===== src/rtl/kmeans_pkg.sv =====
// Shared constants and FSM encoding for the k-means centroid update datapath.
package kmeans_pkg;

    localparam int K        = 16;
    localparam int SW       = 24;
    localparam int CW       = 12;
    localparam int PIX_W    = 24;
    localparam int DIV_ITER = 24;

    typedef enum logic [2:0] {
        S_IDLE,
        S_FETCH,
        S_LOAD,
        S_DIV,
        S_WRITE,
        S_DONE
    } state_t;

endpackage


===== src/rtl/seq_divider.sv =====
// Iterative restoring unsigned divider: one quotient bit per cycle, result
// saturated to 8 bits once all dividend bits have been shifted through.
module seq_divider #(
    parameter int SW = 24,
    parameter int CW = 12
) (
    input  logic          clk,
    input  logic          reset,
    input  logic          load,
    input  logic [SW-1:0] dividend,
    input  logic [CW-1:0] divisor,
    output logic          busy,
    output logic          done,
    output logic [7:0]    quotient
);

    localparam int ITER  = kmeans_pkg::DIV_ITER;
    localparam int CNT_W = $clog2(ITER);
    localparam logic [CNT_W-1:0] LAST = CNT_W'(ITER - 1);

    // quo_q starts as the dividend and fills with quotient bits from the bottom.
    logic [SW-1:0]    quo_q;
    logic [CW-1:0]    rem_q;
    logic [CW-1:0]    dvs_q;
    logic [CNT_W-1:0] cnt_q;
    logic             run_q;

    logic [CW:0] partial;
    logic        fits;

    assign partial  = {rem_q, quo_q[SW-1]};
    assign fits     = (partial >= {1'b0, dvs_q});
    assign busy     = run_q;
    // done marks the cycle whose closing edge writes the final quotient bit.
    assign done     = run_q && (cnt_q == LAST);
    assign quotient = (|quo_q[SW-1:8]) ? 8'hFF : quo_q[7:0];

    // NOTE: sequential state uses non-blocking assignments so every register
    // samples the pre-edge values of its neighbours.
    always_ff @(posedge clk or negedge reset) begin
        if (!reset) begin
            quo_q <= '0;
            rem_q <= '0;
            dvs_q <= '0;
            cnt_q <= '0;
            run_q <= 1'b0;
        end else if (load) begin
            quo_q <= dividend;
            rem_q <= '0;
            dvs_q <= divisor;
            cnt_q <= '0;
            run_q <= 1'b1;
        end else if (run_q) begin
            // When the trial fails, partial < divisor so its top bit is zero.
            rem_q <= fits ? CW'(partial - {1'b0, dvs_q}) : partial[CW-1:0];
            quo_q <= {quo_q[SW-2:0], fits};
            cnt_q <= cnt_q + 1'b1;
            if (done) begin
                run_q <= 1'b0;
            end
        end
    end

endmodule


===== src/rtl/centroid_divider.sv =====
// Walks every active cluster, divides its colour sums by its pixel count and
// writes the new mean, reporting whether any mean moved.
module centroid_divider #(
    parameter int K  = kmeans_pkg::K,
    parameter int SW = kmeans_pkg::SW,
    parameter int CW = kmeans_pkg::CW
) (
    input  logic            clk,
    input  logic            reset,
    input  logic            start,
    input  logic [4:0]      k_active,
    output logic [3:0]      acc_idx,
    input  logic [3*SW-1:0] acc_sum,
    input  logic [CW-1:0]   acc_count,
    input  logic [23:0]     old_mean,
    output logic            mean_we,
    output logic [3:0]      mean_idx,
    output logic [23:0]     mean_wdata,
    output logic            busy,
    output logic            done,
    output logic            all_stable
);

    import kmeans_pkg::*;

    state_t           state;
    logic [3:0]       last_idx;
    logic             changed;
    logic [PIX_W-1:0] old_mean_q;
    logic             count_zero_q;

    logic [4:0] k_eff;
    logic       div_load;
    logic [2:0] ch_busy;
    logic [2:0] ch_done;
    logic [7:0] ch_quot [3];
    logic       div_busy;
    logic       div_done;
    logic       wdata_changed;

    assign k_eff    = (k_active > 5'(K)) ? 5'(K) : k_active;
    assign div_load = (state == S_LOAD);
    assign div_busy = |ch_busy;
    assign div_done = &ch_done;

    // acc_sum packs {R,G,B}, so channel 0 is blue and channel 2 is red.
    for (genvar ch = 0; ch < 3; ch++) begin : g_div
        seq_divider #(
            .SW(SW),
            .CW(CW)
        ) u_div (
            .clk     (clk),
            .reset   (reset),
            .load    (div_load),
            .dividend(acc_sum[ch*SW +: SW]),
            .divisor (acc_count),
            .busy    (ch_busy[ch]),
            .done    (ch_done[ch]),
            .quotient(ch_quot[ch])
        );
    end

    // The dividers still run for an empty cluster so timing stays fixed; the
    // result is simply replaced by the captured old mean.
    assign mean_wdata    = count_zero_q ? old_mean_q : {ch_quot[2], ch_quot[1], ch_quot[0]};
    assign wdata_changed = (mean_wdata != old_mean_q);

    always_ff @(posedge clk or negedge reset) begin
        if (!reset) begin
            state        <= S_IDLE;
            acc_idx      <= '0;
            mean_idx     <= '0;
            mean_we      <= 1'b0;
            busy         <= 1'b0;
            done         <= 1'b0;
            all_stable   <= 1'b0;
            last_idx     <= '0;
            changed      <= 1'b0;
            old_mean_q   <= '0;
            count_zero_q <= 1'b0;
        end else begin
            case (state)
                // start is honoured in the done cycle too, since busy is low there.
                S_IDLE, S_DONE: begin
                    done  <= 1'b0;
                    state <= S_IDLE;
                    if (start) begin
                        if (k_eff == '0) begin
                            state      <= S_DONE;
                            done       <= 1'b1;
                            all_stable <= 1'b1;
                        end else begin
                            state      <= S_FETCH;
                            busy       <= 1'b1;
                            acc_idx    <= '0;
                            last_idx   <= 4'(k_eff - 5'd1);
                            changed    <= 1'b0;
                            all_stable <= 1'b0;
                        end
                    end
                end
                S_FETCH: begin
                    state <= S_LOAD;
                end
                S_LOAD: begin
                    old_mean_q   <= old_mean;
                    count_zero_q <= (acc_count == '0);
                    state        <= S_DIV;
                end
                S_DIV: begin
                    // Leaving on an idle divider keeps the FSM from stalling forever.
                    if (div_done || !div_busy) begin
                        state    <= S_WRITE;
                        mean_we  <= 1'b1;
                        mean_idx <= acc_idx;
                    end
                end
                S_WRITE: begin
                    mean_we <= 1'b0;
                    changed <= changed | wdata_changed;
                    if (acc_idx == last_idx) begin
                        state      <= S_DONE;
                        busy       <= 1'b0;
                        done       <= 1'b1;
                        all_stable <= !(changed | wdata_changed);
                    end else begin
                        state   <= S_FETCH;
                        acc_idx <= acc_idx + 4'd1;
                    end
                end
                default: begin
                    state <= S_IDLE;
                end
            endcase
        end
    end

endmodule

===== config.mk =====
export PLATFORM = asap7
export DESIGN_NAME = centroid_divider
export DESIGN_NICKNAME = d
export VERILOG_FILES = /design/src/rtl/kmeans_pkg.sv /design/src/rtl/seq_divider.sv /design/src/rtl/centroid_divider.sv
export SDC_FILE = /design/constraint.sdc
export NUM_CORES = 1
export LEC_CHECK = 0
export ABC_AREA = 1
export BUFFER_PORTS_ARGS = -buffer_cell BUFx2_ASAP7_75t_R
export CORE_MARGIN = 1
export CORE_UTILIZATION = 30
export CORNER = BC
export CTS_CLUSTER_SIZE = 30
export DETAILED_ROUTE_END_ITERATION = 16
export GPL_TIMING_DRIVEN = 0
export HOLD_SLACK_MARGIN = 6.0
export SYNTH_ARGS = -nofsm -noshare
export SYNTH_HDL_FRONTEND = slang
export SYNTH_HIERARCHICAL = 1
export SYNTH_MINIMUM_KEEP_SIZE = 0
export SYNTH_SLANG_ARGS = --single-unit

===== constraint.sdc =====
# times in ps, capacitances in fF
create_clock -name clk -period 745 [get_ports clk]
set_input_delay 74.5 -clock clk [delete_from_list [all_inputs] [get_ports clk]]
set_output_delay 74.5 -clock clk [all_outputs]
set_load 0.5 [all_outputs]

==> metrics, run 1 <==
status=finished clean; Die ar.=798 um^2; crit-path cells=AND4x1, AND4x1, BUFx2, NAND2x1, NOR2x1, AOI21x1, BUFx2; DRC Markers=0; mean area per synthesized cell=0.131 um^2; maximum VDD drop=3.17 mV; fmax=2920 MHz; Unique masters post-synth=40; sw power=1.61 mW; Final Critical Period=342 ps; Starting Density=0.304; initial drt markers=288; RSZ-0062 raised after global routing=no; Worst Path Arrival=268 ps; maximum capacitance violations=0; Setup TNS=0 ps; Port Buffers=151; Core ar.=679 um^2; Final Max Tran Viols=0; Worst Reg-to-Reg Cells=9; first-pass GRT wire length=7470 um; YS warnings=35; r2r startpoint=state[0]; FF-to-FF End=g_div[2].u_div/rem_q[8]; Synth top area share=0.380; CTS tree=built; routed len/inst=2.20 um; internal reg-to-reg setup slack=425 ps; Final setup violation count=0; first-pass detailed-route iteration total=4; CTS Sinks=207; H-Tree Depth=1; hold_buf cts=0; Required @ worst endpoint=671 ps; cells after synthesis=1581; Worst Tran Pin Value=185 ps; I/O Pins=152; Vias/cell=6.76; clock share of power=0.112; most common cell after layout, fill and taps aside=INVx1; Synth area leader=DFFASRHQNx1; Tot GR Track Use=0.0728; pwr dens=14400 nW/um^2; Post-synth ARST share=1.00; Root Driver=BUFx8; most frequent cells in the layout=INVx1 (259), DFFASRHQNx1 (207), TIEHIx1 (207); clk buf depth=3; top post-synthesis cells by area=DFFASRHQNx1 (38%), NOR2x1 (7.6%), OAI21x1 (7.3%); crit end category=output port; # diodes=0; number of global-route vias before repair=13800; sequential-to-total area share from yosys stat=0.380; Via Count=14900; LEAKAGE=121 nW; Placer Congestion=0.569; Yosys reg bits=207; die width=28.2 um; Mapped Area=207 um^2; post-CTS sizing=0; largest fanout on the critical path=8; total wire length=4860 um; area growth from synthesis to layout=16.3%; Post-CTS Setup Inserts=0; non-filler cells, final=2203; Startpoint Class=flop; Die Ht=28.2 um; Post-DRT Antenna Nets=0; CP max-delay cell=DFFASRHQNx1; grt ovf=0; clock latency on the worst-skew pair=63 ps; Top FF cell, synth=DFFASRHQNx1; Critical Path Max Stage Delay=58 ps; hpwl dp=3850 um; FP Rows=96; Hold Crit Class=in2async; skew final=5.41 ps; DP Cell Count=2178; ratio of cells with drive above 1 in the final layout=0.238; Worst Setup SP=g_div[0].u_div/quo_q[23]; Final Hold Viols=0; Internal Pwr Total=1.87 mW; Clock Pin Slew Worst Setup and Hold Paths=12 ps; combinational cell fraction of total power=0.624; switch share=0.463; CP Class=reg2out; Max-slew headroom=0.420; fin crit share=0.459; CTS Buf Count=15; Sequential Power Share=0.264; Nets=2073; pin count of the biggest net entering global routing=82
-- how the worst max path moves through the flow --
stage                                          to  cells after the start
after floorplan           g_div[0].u_div/rem_q[8]                      9
after global placement    g_div[0].u_div/rem_q[5]                      1
after detailed placement  g_div[2].u_div/rem_q[8]                      9
after CTS                          mean_wdata[10]                      8
after global routing                mean_wdata[1]                      7
final                               mean_wdata[1]                      7
-- synthesized netlist by cell type, types with 12 or more instances --
cell type,count
NAND2x2,16
NAND2x1,171
AO21x1,118
AND3x1,13
NOR2x1,180
AOI21x1,63
NOR2x2,15
XOR2x2,46
BUFx2,44
OA21x2,14
DFFASRHQNx1,207
INVx2,12
AO221x1,69
INVx1,259
OAI22x1,22
AND4x1,15
OAI21x1,130
AND2x2,108
-- routing by layer --
metal	share of wire	vias to the layer above	track usage	routed length, um
M1	-	5628	-	-
M2	0.39	8377	0.177	1910
M3	0.48	787	0.147	2330
M4	0.093	106	0.0138	454
M5	0.033	0	0.0167	160
M6	0	0	0	0
M7	0	-	0	0
-- flip-flops by register name, indices dropped and copies added (netlist names) --
name,count
acc_idx,4
all_stable,1
busy,1
changed,1
count_zero_q,1
done,1
g_div.u_div/busy,3
g_div.u_div/cnt_q,15
g_div.u_div/dvs_q,36
g_div.u_div/quo_q,72
g_div.u_div/rem_q,36
last_idx,4
mean_idx,4
mean_we,1
old_mean_q,24
state,3
-- power by group through the flow --
| stage | combinational (mW) | sequential (mW) | clock [mW] |
|---|---|---|---|
| global placement | 2.15 | 0.930 | 0 |
| global route | 2.27 | 0.934 | 0.407 |
| CTS | 2.17 | 0.920 | 0.394 |
| detailed placement | 2.17 | 0.928 | 0 |
| finish | 2.17 | 0.918 | 0.389 |
| floorplan | 1.96 | 0.901 | 0 |
-- metrics by stage --
stage / total power, mW / setup slack [ps] / utilization / cell area (um^2) / hold WS [ps]
after floorplan: 2.87 / 492 / - / 216 / 37.0
after global placement: 3.08 / 378 / 0.344 / 234 / 38.8
after detailed placement: 3.10 / 433 / 0.345 / 234 / 39.5
after CTS: 3.49 / 399 / 0.354 / 240 / 18.3
after global routing: 3.62 / 393 / 0.354 / 240 / 19.4
final: 3.47 / 403 / 0.354 / 240 / 21.3
-- kinds of logic after synthesis --
logic type	Yosys count	share of synthesized area
xor gates and xnor gates	57	0.0444
AOI/OAI and AO/OA	429	0.239
adders and majority gates	3	0.00296
and+or+nand+nor	549	0.249
buffers and inverters	332	0.0839
other	4	0.000846
DFF	207	0.380
-- cell type report --
type,instances,area (um^2)
fill,3334,438
multi-input combinational,1038,111
sequential,207,78.5
inverter,272,12.1
timing repair buffer,153,11.7
tie,207,9.05
tap,241,7.03
clock buffer,22,5.79
buffer,60,5.25
clock inverter,3,0.394
-- critical path: cells and delay by family (launching register included) --
family | cells | cell delay, ps
and+or+nand+nor | 4 | 88
DFF | 1 | 58
AOI/OAI and AO/OA | 1 | 12
buffers and inverters | 2 | 42
No activity file was read; power rests on OpenSTA's default activity.
==> inputs of run 2 (changes only) <==
==> constraint.sdc (replaced) <==
# times in ps, capacitances in fF
create_clock -name clk -period 360 [get_ports clk]
set_input_delay 36 -clock clk [delete_from_list [all_inputs] [get_ports clk]]
set_output_delay 36 -clock clk [all_outputs]
set_load 0.5 [all_outputs]
==> metrics, run 2 (same netlist as run 1, synthesis figures left out) <==
Post-DRT Antenna Nets=0 (unchanged); Worst Path Arrival=366 ps (+99 ps); number of global-route vias before repair=14600 (+6.3%); FP Rows=96 (unchanged); Core ar.=679 um^2 (unchanged); initial drt markers=303 (+5.2%); grt ovf=0 (unchanged); most common cell after layout, fill and taps aside=BUFx2; internal reg-to-reg setup slack=39 ps (-386 ps); I/O Pins=152 (unchanged); CTS Sinks=207 (unchanged); Setup TNS=0 ps (unchanged); wl on M2=1990 um (+3.9%); critical path capture point=g_div[2].u_div/rem_q[8]; first-pass detailed-route iteration total=4 (unchanged); routed len/inst=2.13 um (-3.2%); M4 wire length=482 um (+6.2%); Largest regs=g_div.u_div/quo_q (72), g_div.u_div/dvs_q (36), g_div.u_div/rem_q (36); fmax=3110 MHz; Vias/cell=6.61 (-2.3%); Top Layer Used=M5; Die Ht=28.2 um (unchanged); crit end category=flop; # diodes=0 (unchanged); Root Driver=BUFx8; FF-to-FF End=g_div[2].u_div/rem_q[8]; Final Critical Period=321 ps; most frequent cells in the layout=BUFx2 (378), INVx1 (259), DFFASRHQNx1 (207), TIEHIx1 (207), NOR2x1 (180); Max-slew headroom=0.345 (-0.0755); Starting Density=0.304 (unchanged); skew final=6.31 ps (+0.896 ps); Placer Congestion=0.569 (unchanged); Port Buffers=151 (unchanged); Final setup violation count=0 (unchanged); die width=28.2 um (unchanged); Fillers=3363 (+0.87%); r2r startpoint=state[0]; RSZ-0062 raised after global routing=no; Final Max Tran Viols=0 (unchanged); clk buf depth=3 (unchanged); largest fanout on the critical path=12 (+4); pin count of the biggest net entering global routing=82 (unchanged); clock latency on the worst-skew pair=64 ps (about the same); M3 WL=2480 um (+6.4%); area taken by multi-input logic gates=111 um^2 (unchanged); status=finished clean; pwr dens=28600 nW/um^2 (+98%); area growth from synthesis to layout=22.8%; CTS tree=built; Nets=2256 (+8.8%); maximum VDD drop=6.32 mV (+99%); fin crit share=0.892; CTS Buf Count=15 (unchanged); Die ar.=798 um^2 (unchanged); H-Tree Depth=1 (unchanged); Startpoint Class=flop; hold slack=8.19 ps (-13.1 ps); max FFs per register=72 (unchanged); Hold Crit Class=in2async; Reg area=78.5 um^2 (unchanged); Final Hold Viols=0 (unchanged); total wire length=5090 um (+4.9%); Top reg by flops=g_div.u_div/quo_q; first-pass GRT wire length=7820 um (+4.7%); hpwl dp=3850 um (unchanged); Tot GR Track Use=0.0762 (+0.00340); Worst Tran Pin Value=210 ps (+24.2 ps); CP Class=reg2reg; Via Count=15800 (+5.8%); LEAKAGE=129 nW (+6.6%); Clock Pin Slew Worst Setup and Hold Paths=14 ps (+2 ps); DRC Markers=0 (unchanged); maximum capacitance violations=0 (unchanged); Worst Reg-to-Reg Cells=9 (unchanged); ratio of cells with drive above 1 in the final layout=0.303 (+0.0650); Worst Setup SP=state[0]; Required @ worst endpoint=405 ps (-265 ps)
## run 2: cell count changes in the layout (fill, tap and decap cells not counted)
cell | before | now
BUFx2 | 195 | 378
## run 2: worst max-delay path, cell delays in order (launching register included)
cell and delay [ps]:
DFFASRHQNx1 53, INVx1 14, OR3x1 33, INVx2 24
BUFx3 29, BUFx2 29, NOR2x1 35, BUFx2 41
OAI21x1 16, OAI21x1 12
## run 2: stage by stage
stage / total power [mW] / utilization / cells / setup slack [ps] / instance area (um^2)
final: 7.25 / 0.374 / 2386 / 38.8 / 254
after global routing: 7.53 / 0.374 / 2386 / 25.8 / 254
after CTS: 7.27 / 0.374 / 2383 / 42.7 / 254
after detailed placement: 6.41 / 0.345 / 2178 / 47.8 / 234
after global placement: 6.37 / 0.344 / 2176 / 31.7 / 234
after floorplan: 5.93 / - / 1784 / 107 / 216
## run 2: cell type report
class | instances | area share
Buffer | 60 | 0.0207
Clock buffer | 22 | 0.0228
Clock inverter | 3 | 0.00155
Inverter | 272 | 0.0477
Multi-Input combinational cell | 1038 | 0.436
Sequential cell | 207 | 0.309
Tap cell | 241 | 0.0277
Tie cell | 207 | 0.0357
Timing Repair Buffer | 336 | 0.0986
## run 2: routing by layer
layer	vias up	track usage
M7	-	0
M6	0	0
M5	0	0.0155
M4	112	0.0159
M3	799	0.156
M2	8858	0.184
M1	5994	-
## run 2: worst min-delay path by stage
| stage | startpoint | to | slack [ps] | cells past startpoint |
|---|---|---|---|---|
| after floorplan | reset | acc_idx[0] | 19 | 0 |
| after global placement | done | done | 39 | 1 |
| after detailed placement | done | done | 39 | 1 |
| after CTS | acc_sum[63] | g_div[2].u_div/quo_q[15] | 6 | 4 |
| after global routing | acc_sum[12] | g_div[0].u_div/quo_q[12] | 6 | 4 |
| final | reset | old_mean_q[19] | 8 | 4 |
## run 2: timing repair
action	CTS	global route
setup buffers	0	0
hold buffers	180	3
hold endpoints to repair	183	3
resized for setup	0	0
setup endpoints to repair	0	0
## run 2: where the power goes
group	switching, mW	internal (mW)
clock	0.348	0.459
sequential	0.433	1.47
combinational	2.57	1.97
==> inputs of run 3 (changes only) <==
--- a/config.mk
+++ b/config.mk
@@ -8,12 +8,13 @@
 export ABC_AREA = 1
 export BUFFER_PORTS_ARGS = -buffer_cell BUFx2_ASAP7_75t_R
 export CORE_MARGIN = 1
-export CORE_UTILIZATION = 30
+export CORE_UTILIZATION = 60
 export CORNER = BC
 export CTS_CLUSTER_SIZE = 30
 export DETAILED_ROUTE_END_ITERATION = 16
 export GPL_TIMING_DRIVEN = 0
 export HOLD_SLACK_MARGIN = 6.0
+export PLACE_DENSITY = 0.82
 export SYNTH_ARGS = -nofsm -noshare
 export SYNTH_HDL_FRONTEND = slang
 export SYNTH_HIERARCHICAL = 1
==> metrics, run 3 (same netlist as run 1, synthesis figures left out) <==
status=finished clean; Most Crowded Layer GR=M2; maximum VDD drop=8.47 mV (+34%); first-pass detailed-route iteration total=4 (unchanged); clock latency on the worst-skew pair=74 ps (+9 ps); M2 Track Usage GR=0.319 (+0.135); Placer Congestion=0.587 (+3.1%); GR Util M4=0.0234 (+0.00750); Die ar.=423 um^2 (-47%); largest fanout on the critical path=8 (-4); skew final=6.16 ps (-0.155 ps); pwr dens=28400 nW/um^2 (-0.41%); hold slack=9.39 ps (+1.20 ps); Die Ht=20.6 um (-27%); post-CTS sizing=0 (unchanged); hpwl dp=3240 um (-16%); CTS Buf Count=25 (+10); max FFs per register=72 (unchanged); I/O Pins=152 (unchanged); Top reg by flops=g_div.u_div/quo_q; number of global-route vias before repair=15300 (+4.4%); LEAKAGE=132 nW (+2.3%); initial drt markers=449 (+48%); fmax=3160 MHz (+1.5%); Post-DRT Antenna Nets=0 (unchanged); maximum capacitance violations=0 (unchanged); CP max-delay cell=DFFASRHQNx1; Final Hold Viols=0 (unchanged); Worst Tran Pin Value=191 ps (-18.4 ps); Final setup violation count=0 (unchanged); FP Rows=68 (-29%); Nets=2351 (+4.2%); Vias/cell=6.92 (+4.8%); Starting Density=0.608 (+0.303); Root Driver=BUFx4; Via Count=16500 (+4.5%); CP Class=reg2out; H-Tree Depth=1 (unchanged); routed len/inst=1.98 um (-7.2%); Core ar.=340 um^2 (-50%); Clock Pin Slew Worst Setup and Hold Paths=13 ps (about the same); Fillers=1585 (-53%); Port Buffers=151 (unchanged); CTS tree=built; clk buf depth=3 (unchanged); Final Max Tran Viols=0 (unchanged); Startpoint Class=flop; global-route M3 utilization=0.280 (+0.125); RSZ-0062 raised after global routing=no; Largest regs=g_div.u_div/quo_q (72), g_div.u_div/dvs_q (36), g_div.u_div/rem_q (36); grt ovf=0 (unchanged); Crit path max-delay family=simple AND/OR/NAND/NOR gates; ratio of cells with drive above 1 in the final layout=0.334 (+0.0310); Max-slew headroom=0.402 (+0.0575); crit-path cells=AND4x1, AND4x1, BUFx2, NAND2x1, INVx1, AOI21x1, AO21x1, BUFx2; Setup TNS=0 ps (unchanged); Post-CTS Setup Inserts=0 (unchanged); most common cell after layout, fill and taps aside=BUFx2; pin count of the biggest net entering global routing=75 (-8.5%); CTS Sinks=207 (unchanged); crit end category=output port; crit path buf inv count=3 (-2); most frequent cells in the layout=BUFx2 (466), INVx1 (259), DFFASRHQNx1 (207), TIEHIx1 (207), NOR2x1 (180); Final Critical Period=316 ps (-4.85 ps); Worst Path Arrival=280 ps (-86 ps); DRC Markers=0 (unchanged); Required @ worst endpoint=324 ps (-81 ps); Critical Path Max Stage Delay=57 ps (+4 ps); first-pass GRT wire length=7510 um (-4.0%); fin crit share=0.879 (-0.0135); Hold Crit Class=in2reg; total wire length=4720 um (-7.4%); die width=20.6 um (-27%); Place WS=57.4 ps (+9.60 ps); area growth from synthesis to layout=24.3%; Final WS setup=43.7 ps (+4.85 ps); # diodes=0 (unchanged); Tot GR Track Use=0.134 (+0.0574)
## run 3: changes by cell type in the layout (fill, tap and decap cells not counted)
cell / delta
BUFx16f: -12
BUFx2: +88
BUFx4: +4
BUFx5: -1
BUFx8: +19
INVx13: -1
INVx4: +3
## run 3: layout make-up
cell class	count	area, um^2	area share
Multi-Input combinational cell	1038	111	0.431
Sequential cell	207	78.5	0.305
Timing Repair Buffer	421	31.2	0.121
Inverter	272	12.1	0.0471
Tie cell	207	9.05	0.0352
Clock buffer	35	5.79	0.0225
Buffer	60	5.25	0.0204
Tap cell	136	3.97	0.0154
Clock inverter	5	0.437	0.00170
## run 3: path summary, 6_finish.rpt
kind	to	cells past startpoint	from	slack, ps
worst max-delay path	mean_wdata[10]	8	g_div[1].u_div/quo_q[23]	44
worst min-delay path	g_div[1].u_div/dvs_q[4]	4	acc_count[4]	9
worst max register to register	g_div[0].u_div/rem_q[5]	9	state[0]	44
worst min register to register	done	1	done	39
max in group asynchronous	g_div[0].u_div/rem_q[7]	5	reset	264
min in group asynchronous	g_div[2].u_div/quo_q[19]	5	reset	21
## run 3: worst reg2reg max path, stage by stage (launching register included)
cell	delay, ps
DFFASRHQNx1	52
INVx1	15
OR3x1	33
INVx2	24
BUFx3	28
BUFx2	33
NOR2x1	38
BUFx2	46
OAI21x1	20
OAI22x1	10
## run 3: power by group
group,internal [mW],switching (mW),total (mW)
Clock,0.423,0.324,0.747
Sequential,1.47,0.441,1.91
Combinational,2.05,2.60,4.65
## run 3: metrics by stage
step	utilization	std cells	area [um^2]	total power, mW
6_report	0.756	2381	257	7.31
2_1_floorplan	-	1784	216	5.93
4_1_cts	0.755	2380	257	7.27
3_5_place_dp	0.680	2073	231	6.38
5_1_grt	0.756	2381	257	7.55
3_3_place_gp	0.678	2071	231	6.32
## run 3: timing repair
item	4_1_cts	5_1_grt
hold buffers	267	1
setup endpoints to repair	0	0
endpoints found under the hold margin	205	1
## run 3: layer usage
metal | up-vias | share of wire | routed length (um)
M7 | - | 0 | 0
M6 | 0 | 0.00064 | 3
M5 | 2 | 0.029 | 138
M4 | 115 | 0.13 | 609
M3 | 1265 | 0.50 | 2370
M2 | 8908 | 0.34 | 1600
M1 | 6190 | - | -
